**config.mk**
```make
export PLATFORM = asap7
export DESIGN_NAME = sat_cntr
export DESIGN_NICKNAME = d
export VERILOG_FILES = /design/src/rtl/sat_cntr.sv
export SDC_FILE = /design/constraint.sdc
export NUM_CORES = 1
export LEC_CHECK = 0
export BUFFER_PORTS_ARGS = -buffer_cell BUFx2_ASAP7_75t_R
export CAP_MARGIN = 40
export CORE_AREA = 1.2 1.2 5.3 5.5
export CORNER = TC
export CTS_CLUSTER_SIZE = 16
export DETAILED_ROUTE_END_ITERATION = 16
export DIE_AREA = 0 0 6.5 6.7
export HOLD_SLACK_MARGIN = 15.0
export PLACE_DENSITY = 0.67
export SLEW_MARGIN = 20
export SYNTH_ARGS = -nofsm -noshare
export SYNTH_HDL_FRONTEND = slang
export SYNTH_SLANG_ARGS = --single-unit
```
**constraint.sdc**
```tcl
# times in ps, capacitances in fF
create_clock -name clk -period 250 [get_ports clk]
set_clock_uncertainty 20 [all_clocks]
set_input_delay 37.5 -clock clk [delete_from_list [all_inputs] [get_ports clk]]
set_output_delay 37.5 -clock clk [all_outputs]
set_load 1 [all_outputs]
```
**src/rtl/sat_cntr.sv**
```systemverilog
// Saturating up-counter with synchronous clear; a clear and an increment together yield 1.
module sat_cntr #(
  parameter int W = 8
) (
  input  logic         clk,
  input  logic         reset,
  input  logic         inc_i,
  input  logic         clr_i,
  output logic [W-1:0] count_o
);

  logic [W-1:0] count_q, count_d;

  // NOTE: assign every always_comb output a default first so no path leaves it unassigned (no latch).
  always_comb begin
    count_d = count_q;
    if (clr_i) count_d = '0;
    if (inc_i && (count_d != '1)) count_d = count_d + W'(1);
  end

  // NOTE: sequential state uses non-blocking assignments only, so every flop samples pre-edge values.
  always_ff @(posedge clk or negedge reset) begin
    if (!reset) count_q <= '0;
    else        count_q <= count_d;
  end

  assign count_o = count_q;

endmodule

```
==> key figures, run 1 <==
Final layout
  • Fraction of layout instances using a drive strength above 1: 43.59%
  • Non-filler cells, final: 108
  • Max reg flops: 8
  • Ant diodes: 0
  • Filler instances: 90
  • Final #Nets: 84
  • Layout area overhead: 43.47%

Synth
  • Post-Syn Area: between 6 and 7 um2
  • Compound-cell area share of the yosys netlist: between 15 and 20%
  • Top-count cell post-synth: INVx1
  • Yosys top cell area share: about 45%
  • Synth Flop Type: DFFASRHQNx1
  • Cell variety after synth: 19
  • Seq/Total Area, Yosys: 44.54%
  • Syn_area_per_cell: 0.1419 um2
  • Ranking of synthesized cells by area: DFFASRHQNx1 (45%), INVx1 (6.4%), OA211x2 (5.1%)
  • Ys async rst share: 100.0%
  • Adder-Cell Fraction of Synth Area: 0%
  • Mapped Cells: 48
  • Synth top cells by count: INVx1 (10), DFFASRHQNx1 (8)
  • XOR/XNOR share of the synthesized area: 4.711%
  • Largest family of logic cells by synthesized area: simple AND/OR/NAND/NOR gates
  • Biggest area consumer among synthesized cells: DFFASRHQNx1
  • Synthesized flop and latch total: 8
  • Simple-gate share of the synthesized area: 22.06%
  • Synth Warn #: 1

Place
  • GP Congestion: 0.5123
  • # placed instances: 101
  • Port buffer count: 11
  • Post-DP HPWL: 105.8 um

Timing
  • Pins Over Slew Limit: 0
  • Final hold violations: 0
  • Worst rel slew slack: between 80% and 90%
  • Max Clk Rate: 4251 MHz
  • Slew @ Worst Pin: 48.70 ps
  • Final setup viols: 0
  • Minimum clock period: around 240 ps
  • RSZ-0062 raised after global routing: no
  • Period utilisation layout: a little over nine tenths
  • TNS Setup: 0 ps

Clock network
  • Maximum root-to-sink buffer count: 2
  • CTS tree: done
  • Number of buffers created by CTS: 3
  • Reg clk slew, reported paths: 15 ps
  • Post-CTS Setup Inserts: 0
  • Clock latency on the worst-skew pair: 37 ps
  • CTS sink cnt: 8
  • H-tree depth: 1
  • Root Buffer: BUFx2

GRT
  • First-pass GRT wire length: 231 um
  • Pin count of the biggest net entering global routing: 11
  • Vias in the first global route: between 500 and 600
  • Overall track demand over capacity in global routing: 4.332%
  • Grt total ovfl: 0

Floorplan
  • Starting density of the core: between 40% and 50%
  • Die area: ~44 um2
  • I/O pin cnt: 12
  • Chip width: between 6 and 7 um
  • Die Y: between 6 and 7 um
  • Core ar.: 16.40 um2
  • FP Rows: 15

Power
  • P_leak: 7.326 nW
  • Clk pwr share: 36.6%
  • Total power: roughly 0.067 mW
  • Combinational Power Share: approximately a quarter
  • Reg power frac: 38.0%
  • Pwr per Cell Area: 6882 nW/um2
  • Cell-internal power: 0.04506 mW
  • Peak VDD IR: 1497 uV
  • Net Switching: 0.02215 mW
  • Switching Share: about a third

Drt
  • Vias/cell: 5.204
  • Antenna Nets Post-Route: 0
  • Post-DR wirelength/cell: roughly 1.2 um
  • # DRC: 0
  • Initial DRC count: 14
  • First drt pass iteration count: 2
  • Final WL: around 130 um
  • Total number of vias: between 500 and 600

Setup path
  • Crit path capture type: register
  • Worst EP required: 250 ps
  • Worst-path fanout max: 3
  • CP Class: register to register
  • CP startpoint kind: register
  • Worst EP arrival: 235 ps

Outcome
  • Status: finished clean

Min path
  • Worst Hold Class: input port to asynchronous set/reset pin

Flow run
  • Max Cap Viol: 0
==> layout make-up <==
type / instances / area [um2] / share of cell area, %
Sequential cell: 8 / 3.033 / 31.04
Multi-Input combinational cell: 26 / 3.003 / 30.75
Timing Repair Buffer: 23 / 1.852 / 18.96
Tap cell: 30 / 0.8748 / 8.955
Inverter: 10 / 0.4374 / 4.478
Tie cell: 8 / 0.3499 / 3.582
Clock buffer: 3 / 0.2187 / 2.239
==> cell families after synthesis <==
kind of cell / Yosys count
buffers and inverters: 13
AO/OA/AOI/OAI: 10
other: 1
AND/OR/NAND/NOR: 14
flip-flops: 8
XOR/XNOR: 2
==> worst paths after layout <==
kind / from / to / slack, ps / cells past startpoint
min reg2reg: count_o[7]$_DFF_PN0_ / count_o[7]$_DFF_PN0_ / 49 / 1
min: reset / count_o[1]$_DFF_PN0_ / 22 / 4
min in group clk: inc_i / count_o[4]$_DFF_PN0_ / 23 / 3
max in group asynchronous: reset / count_o[5]$_DFF_PN0_ / 173 / 4
max: count_o[1]$_DFF_PN0_ / count_o[6]$_DFF_PN0_ / 15 / 3
max reg2reg: count_o[1]$_DFF_PN0_ / count_o[6]$_DFF_PN0_ / 15 / 3
==> stage by stage <==
stage	utilization (%)	hold slack [ps]	setup WS [ps]	cell area, um2
6_report	59.56	22.24	14.73	9.769
5_1_grt	59.56	20.75	12.47	9.769
4_1_cts	59.56	22.27	16.46	9.769
3_5_place_dp	56.44	18.28	17.69	9.258
3_3_place_gp	56.44	18.31	17.97	9.258
2_1_floorplan	-	-3.663	-2.416	7.115
==> per-layer routing <==
layer	wire length, um	GRT usage (%)	vias to the layer above	share of wire (%)
M4	13	1.358	14	9.8
M6	0	0	0	0
M3	60	7.622	38	45
M1	-	-	216	-
M5	13	3.601	0	9.8
M7	0	0	-	0
M2	45	8.989	294	34
==> cells in the final DEF, fill, tap and decap left out, types with 2 or more instances in the layout <==
cell,netlist,layout
TIEHIx1,1,8
OR3x1,3,3
OAI21x1,3,3
NOR3x1,2,2
DFFASRHQNx1,8,8
BUFx3,0,7
OR5x1,3,3
NOR2x1,3,3
OA211x2,3,3
BUFx2,2,18
XNOR2x2,2,2
INVx1,10,10
==> power by group through the flow <==
stage | clock network [mW] | logic (mW) | registers (mW)
after floorplan | 0 | 0.00805 | 0.0270
after global placement | 0 | 0.0160 | 0.0261
after detailed placement | 0 | 0.0159 | 0.0261
after CTS | 0.0253 | 0.0170 | 0.0255
after global routing | 0.0271 | 0.0180 | 0.0257
final | 0.0246 | 0.0171 | 0.0256
==> critical path, stage by stage (launching register included) <==
cell and delay (ps):
DFFASRHQNx1 60, OR5x1 58, OR5x1 48, XNOR2x2 32
==> timing repair <==
item	4_1_cts	5_1_grt
endpoints found under the hold margin	9	0
hold buffers	4	0
resized for setup	0	0
No activity file was read; power rests on OpenSTA's default activity.
==> run 2, diff against run 1 <==
--- a/config.mk
+++ b/config.mk
@@ -5,15 +5,14 @@
 export SDC_FILE = /design/constraint.sdc
 export NUM_CORES = 1
 export LEC_CHECK = 0
-export BUFFER_PORTS_ARGS = -buffer_cell BUFx2_ASAP7_75t_R
 export CAP_MARGIN = 40
 export CORE_AREA = 1.2 1.2 5.3 5.5
 export CORNER = TC
 export CTS_CLUSTER_SIZE = 16
 export DETAILED_ROUTE_END_ITERATION = 16
 export DIE_AREA = 0 0 6.5 6.7
+export DONT_BUFFER_PORTS = 1
 export HOLD_SLACK_MARGIN = 15.0
-export PLACE_DENSITY = 0.67
 export SLEW_MARGIN = 20
 export SYNTH_ARGS = -nofsm -noshare
 export SYNTH_HDL_FRONTEND = slang
==> run 2 against run 1 <==
Global-route usage rose by 0.19 points. Critical path depth rose by 2. Worst setup slack got worse by 9.8 ps. Clock power is 2% higher. Sequential share of layout area grew 1.9 points. Total power down 3.3%. Largest cell class unchanged. Register-to-register slack got worse by 9.8 ps. First-iteration DRC count decreased by 50%. Non-clock buffer count fell by 7. Cell count decreased by 6.5%. Via count fell by 3.7%.
==> key figures, run 2 (synthesis gave the netlist of run 1 again) <==
Drt
  • # DRC: 0
  • Post-DR wirelength/cell: between 1 and 1.5 um
  • Vias/cell: 5.356
  • Final WL: around 140 um
  • First drt pass iteration count: 2
  • Antenna Nets Post-Route: 0
  • Total number of vias: 541
  • Initial DRC count: 7

Power
  • P_leak: 6.589 nW
  • Pwr per Cell Area: 7051 nW/um2
  • Peak VDD IR: 1410 uV

Timing
  • Pins Over Slew Limit: 0
  • Final setup viols: 0
  • Final hold violations: 0
  • TNS Setup: 0 ps
  • RSZ-0062 raised after global routing: yes
  • Max Clk Rate: 4080 MHz
  • Period utilisation layout: 98.03%
  • Fin Hold WS: between 15 and 20 ps
  • Slew @ Worst Pin: roughly 48 ps
  • Worst rel slew slack: 85.02%
  • Minimum clock period: 245.1 ps

Setup path
  • Cell mode on critical path: BUFx3
  • CP startpoint kind: register
  • Crit path capture type: register
  • Slowest cell on the critical path: OR5x1
  • Largest stage delay on the critical path: 63 ps
  • Worst-path fanout max: 4
  • Critical-path cell list: OR5x1, BUFx3, BUFx3, NOR3x1, OA211x2
  • CP Class: register to register
  • Worst EP required: 250 ps
  • Worst EP arrival: roughly 250 ps

GRT
  • Pin count of the biggest net entering global routing: 9
  • Grt total ovfl: 0
  • Overall track demand over capacity in global routing: under 10%
  • First-pass GRT wire length: roughly 230 um
  • Vias in the first global route: 519

Final layout
  • Post-route cell area: between 9 and 10 um2
  • Final #Nets: 77
  • Max reg flops: 8
  • Most frequent cells in the layout: INVx1 (10), BUFx2 (10), BUFx3 (9), DFFASRHQNx1 (8), TIEHIx1 (8)
  • Ant diodes: 0
  • Fraction of layout instances using a drive strength above 1: 38.03%
  • Layout area overhead: 35.33%

Place
  • Post-DP HPWL: 104.4 um
  • Port buffer count: 0
  • GP Congestion: 0.4720
  • Placement Cell Area: roughly 8.4 um2

Floorplan
  • Die Y: around 6.7 um
  • I/O pin cnt: 12
  • FP Rows: 15
  • Die area: 43.55 um2
  • Chip width: 6.500 um
  • Core ar.: 16.40 um2
  • Starting density of the core: between 40% and 50%

Clock network
  • CTS tree: done
  • Reg clk slew, reported paths: 15 ps
  • Resized Gates After CTS: 0
  • Root Buffer: BUFx2
  • H-tree depth: 1
  • Clock latency on the worst-skew pair: ~38 ps
  • Number of buffers created by CTS: 3
  • CTS sink cnt: 8
  • Maximum root-to-sink buffer count: 2

Outcome
  • Status: finished clean

Min path
  • Worst Hold Class: input port to register

Flow run
  • Max Cap Viol: 0
==> run 2: cell types whose count changed in the layout (fill, tap and decap cells not counted) <==
| cell | delta |
|---|---|
| BUFx3 | +2 |
| BUFx6f | -1 |
| BUFx2 | -8 |
==> run 2: worst paths after layout <==
| check | startpoint | endpoint | slack, ps | cells after the start |
|---|---|---|---|---|
| worst max-delay path | count_o[1]$_DFF_PN0_ | count_o[5]$_DFF_PN0_ | 5 | 5 |
| worst min-delay path | inc_i | count_o[1]$_DFF_PN0_ | 17 | 2 |
| worst max register to register | count_o[1]$_DFF_PN0_ | count_o[5]$_DFF_PN0_ | 5 | 5 |
| worst min register to register | count_o[7]$_DFF_PN0_ | count_o[7]$_DFF_PN0_ | 48 | 1 |
| max in group asynchronous | reset | count_o[0]$_DFF_PN0_ | 173 | 4 |
| min in group asynchronous | reset | count_o[6]$_DFF_PN0_ | 21 | 4 |
==> run 2: repair_timing <==
| action | in CTS | in global routing |
|---|---|---|
| setup endpoints to repair | 0 | 1 |
| setup buffers | 0 | 1 |
| hold endpoints to repair | 16 | 1 |
| hold buffers | 7 | 1 |
==> run 2: layout make-up <==
class / count / area, um2
tie cells: 8 / 0.3499
repair buffers: 16 / 1.298
clock buffers: 3 / 0.2187
multi-input cells: 26 / 3.003
fillers: 88 / 7.188
flip-flops and latches: 8 / 3.033
well taps: 30 / 0.8748
inverters: 10 / 0.4374
==> run 2: critical path: cells and delay by family, from the launching register on <==
| family | cells | cell delay [ps] |
|---|---|---|
| buffers and inverters | 2 | 44 |
| flip-flops | 1 | 60 |
| AO/OA/AOI/OAI | 1 | 28 |
| AND/OR/NAND/NOR | 2 | 75 |
==> run 2: routing by layer <==
metal,wire [um],GRT usage [%],vias to the layer above
M7,0,0,-
M6,0,0,0
M5,11,3.395,0
M4,10,2.328,13
M3,68,8.918,38
M2,47,7.785,288
M1,-,-,202
==> run 2: metrics by stage <==
stage,power [mW],util [%],std cells,setup WS (ps)
6_report,0.06498,56.18,101,4.924
5_1_grt,0.06794,56.18,101,-2.601
4_1_cts,0.06510,55.64,100,2.547
3_5_place_dp,0.03699,51.20,90,15.47
3_3_place_gp,0.03704,51.20,90,16.56
2_1_floorplan,0.03502,-,55,-2.416
==> run 2: power breakdown <==
| part | switching (mW) | internal [mW] | total (mW) | leakage [nW] |
|---|---|---|---|---|
| Sequential | 0.000765 | 0.0247 | 0.0255 | 1.18 |
| Combinational | 0.00809 | 0.00632 | 0.0144 | 5.20 |
| Clock | 0.0128 | 0.0123 | 0.0251 | 0.205 |
| Total | 0.0216 | 0.0433 | 0.0650 | 6.59 |
==> run 3, diff against run 2 <==
==> constraint.sdc (replaced) <==
# times in ps, capacitances in fF
create_clock -name clk -period 250 [get_ports clk]
set_clock_uncertainty 20 [all_clocks]
set_input_delay 12.5 -clock clk [delete_from_list [all_inputs] [get_ports clk]]
set_output_delay 12.5 -clock clk [all_outputs]
set_load 1 [all_outputs]
==> run 3 against run 2 <==
First-iteration DRC count down 29%. Register-to-register slack improved by 7 ps. Hold slack better by 3.3 ps. Cell count increased by 4.0%. Utilization rose by 1.7 points. Global-route usage hardly changed. Wire length down 2.2%. Total power rose by 2.6%. Sequential power about the same. Non-clock buffer count up 4. Clock-buffer cell count unchanged.
==> key figures, run 3 (synthesis gave the netlist of run 1 again) <==
Setup path
  • CP Class: register to register
  • Critical Path Source: count_o[7]$_DFF_PN0_
  • CP startpoint kind: register
  • R2r setup slk: 11 ps
  • Crit path capture type: register
  • Worst EP arrival: ~240 ps
  • Worst-path fanout max: 5
  • Worst Reg2Reg Path Length in Cells: 4
  • End of the critical path: count_o[1]$_DFF_PN0_
  • Reg2Reg Capture Point: count_o[1]$_DFF_PN0_
  • R2r startpoint: count_o[7]$_DFF_PN0_
  • Worst EP required: roughly 250 ps

Drt
  • Initial DRC count: 5
  • Post-DR wirelength/cell: 1.276 um
  • M4 WL: 10 um
  • Final WL: between 100 and 150 um
  • M2 wire length: roughly 46 um
  • # DRC: 0
  • WL M3: a little under 70 um
  • Total number of vias: between 500 and 600
  • Antenna Nets Post-Route: 0
  • Vias/cell: 5.133
  • First drt pass iteration count: 3

Clock network
  • H-tree depth: 1
  • Reg clk slew, reported paths: 16 ps
  • Maximum root-to-sink buffer count: 2
  • Post-CTS Setup Inserts: 0
  • Hold-fix buffer count after cts: 12
  • Root Buffer: BUFx2
  • CTS sink cnt: 8
  • CTS tree: done
  • Number of buffers created by CTS: 3
  • Clock latency on the worst-skew pair: 38 ps
  • Resized Gates After CTS: 0

Flow run
  • Max Cap Viol: 0

Floorplan
  • Die area: 43.55 um2
  • FP Rows: 15
  • Die Y: 6.700 um
  • I/O pin cnt: 12
  • Starting density of the core: 41.51%
  • Chip width: around 6.5 um
  • Core ar.: 16.40 um2

Final layout
  • Max reg flops: 8
  • Post-route cell area: 9.492 um2
  • Most common cell after layout, fill and taps aside: BUFx2
  • Layout area overhead: 39.40%
  • Ant diodes: 0
  • Fraction of layout instances using a drive strength above 1: around 41%
  • Most frequent cells in the layout: BUFx2 (15), INVx1 (10), DFFASRHQNx1 (8), TIEHIx1 (8), BUFx3 (8)
  • Filler instances: 90
  • Non-filler cells, final: 105
  • Final #Nets: 81

GRT
  • Grt total ovfl: 0
  • Vias in the first global route: 534
  • Pin count of the biggest net entering global routing: 11
  • Overall track demand over capacity in global routing: under 10%
  • First-pass GRT wire length: ~230 um

Place
  • Placement Cell Area: 8.398 um2
  • Post-DP HPWL: 104.4 um
  • Setup Slack @ Placement: between 15 and 20 ps
  • # placed instances: 90
  • Port buffer count: 0
  • GP Congestion: 0.4720

Timing
  • Final WS setup: 11.47 ps
  • Slew @ Worst Pin: 46.71 ps
  • Minimum clock period: 238.5 ps
  • Worst rel slew slack: 85.40%
  • Final setup viols: 0
  • Period utilisation layout: 95.41%
  • Final hold violations: 0
  • Max Clk Rate: approximately 4200 MHz
  • RSZ-0062 raised after global routing: no
  • Pins Over Slew Limit: 0

Power
  • Reg power frac: 38.3%
  • Peak VDD IR: 1421 uV
  • Cell-internal power: about 0.044 mW
  • Pwr per Cell Area: roughly 7000 nW/um2
  • Combinational Power Share: 24.0%
  • P_leak: 6.721 nW
  • Net Switching: 0.02231 mW
  • Switching Share: around a third
  • Clk pwr share: 37.7%

Outcome
  • Status: finished clean

Min path
  • Worst Hold Class: input port to register
==> run 3: cell types whose count changed in the layout (fill, tap and decap cells not counted) <==
| cell | change |
|---|---|
| BUFx2 | +5 |
| BUFx3 | -1 |
==> run 3: layer usage <==
| metal | up-vias | share of wire [%] | global-route usage (%) |
|---|---|---|---|
| M1 | 210 | - | - |
| M2 | 293 | 34 | 8.131 |
| M3 | 24 | 51 | 8.841 |
| M4 | 12 | 7.5 | 2.425 |
| M5 | 0 | 6.0 | 3.086 |
| M6 | 0 | 0 | 0 |
| M7 | - | 0 | 0 |
==> run 3: worst max-delay path, stage by stage (launching register included) <==
cell and delay (ps):
DFFASRHQNx1 74, OR5x1 55, OAI21x1 14, BUFx2 28
OA211x2 30
==> run 3: layout make-up <==
type,count,area [um2],share of cell area [%]
Sequential cell,8,3.033,31.95
Clock buffer,3,0.2187,2.304
Multi-Input combinational cell,26,3.003,31.64
Inverter,10,0.4374,4.608
Tie cell,8,0.3499,3.687
Tap cell,30,0.8748,9.217
Timing Repair Buffer,20,1.575,16.59
==> run 3: how the worst min path moves through the flow <==
stage | slack, ps | depth (start not counted) | startpoint | endpoint
6_report | 20 | 4 | clr_i | count_o[7]$_DFF_PN0_
5_1_grt | 21 | 4 | clr_i | count_o[7]$_DFF_PN0_
4_1_cts | 20 | 4 | clr_i | count_o[7]$_DFF_PN0_
3_5_place_dp | -29 | 0 | reset | count_o[6]$_DFF_PN0_
3_3_place_gp | -29 | 0 | reset | count_o[6]$_DFF_PN0_
2_1_floorplan | -29 | 0 | reset | count_o[0]$_DFF_PN0_
==> run 3: through the flow <==
step	hold slack [ps]	setup TNS, ps	total power, mW	util, %
floorplan	-28.66	-2.416	0.03502	-
global placement	-28.51	0	0.03704	51.20
detailed placement	-28.51	0	0.03699	51.20
CTS	19.53	0	0.06698	57.87
global route	21.33	0	0.06970	57.87
finish	19.88	0	0.06664	57.87
==> run 3: power groups by stage <==
stage	logic (mW)	clock network (mW)	registers, mW
2_1_floorplan	0.00805	0	0.0270
4_1_cts	0.0160	0.0254	0.0255
3_5_place_dp	0.0109	0	0.0261
6_report	0.0160	0.0251	0.0255
3_3_place_gp	0.0109	0	0.0261
5_1_grt	0.0171	0.0270	0.0256
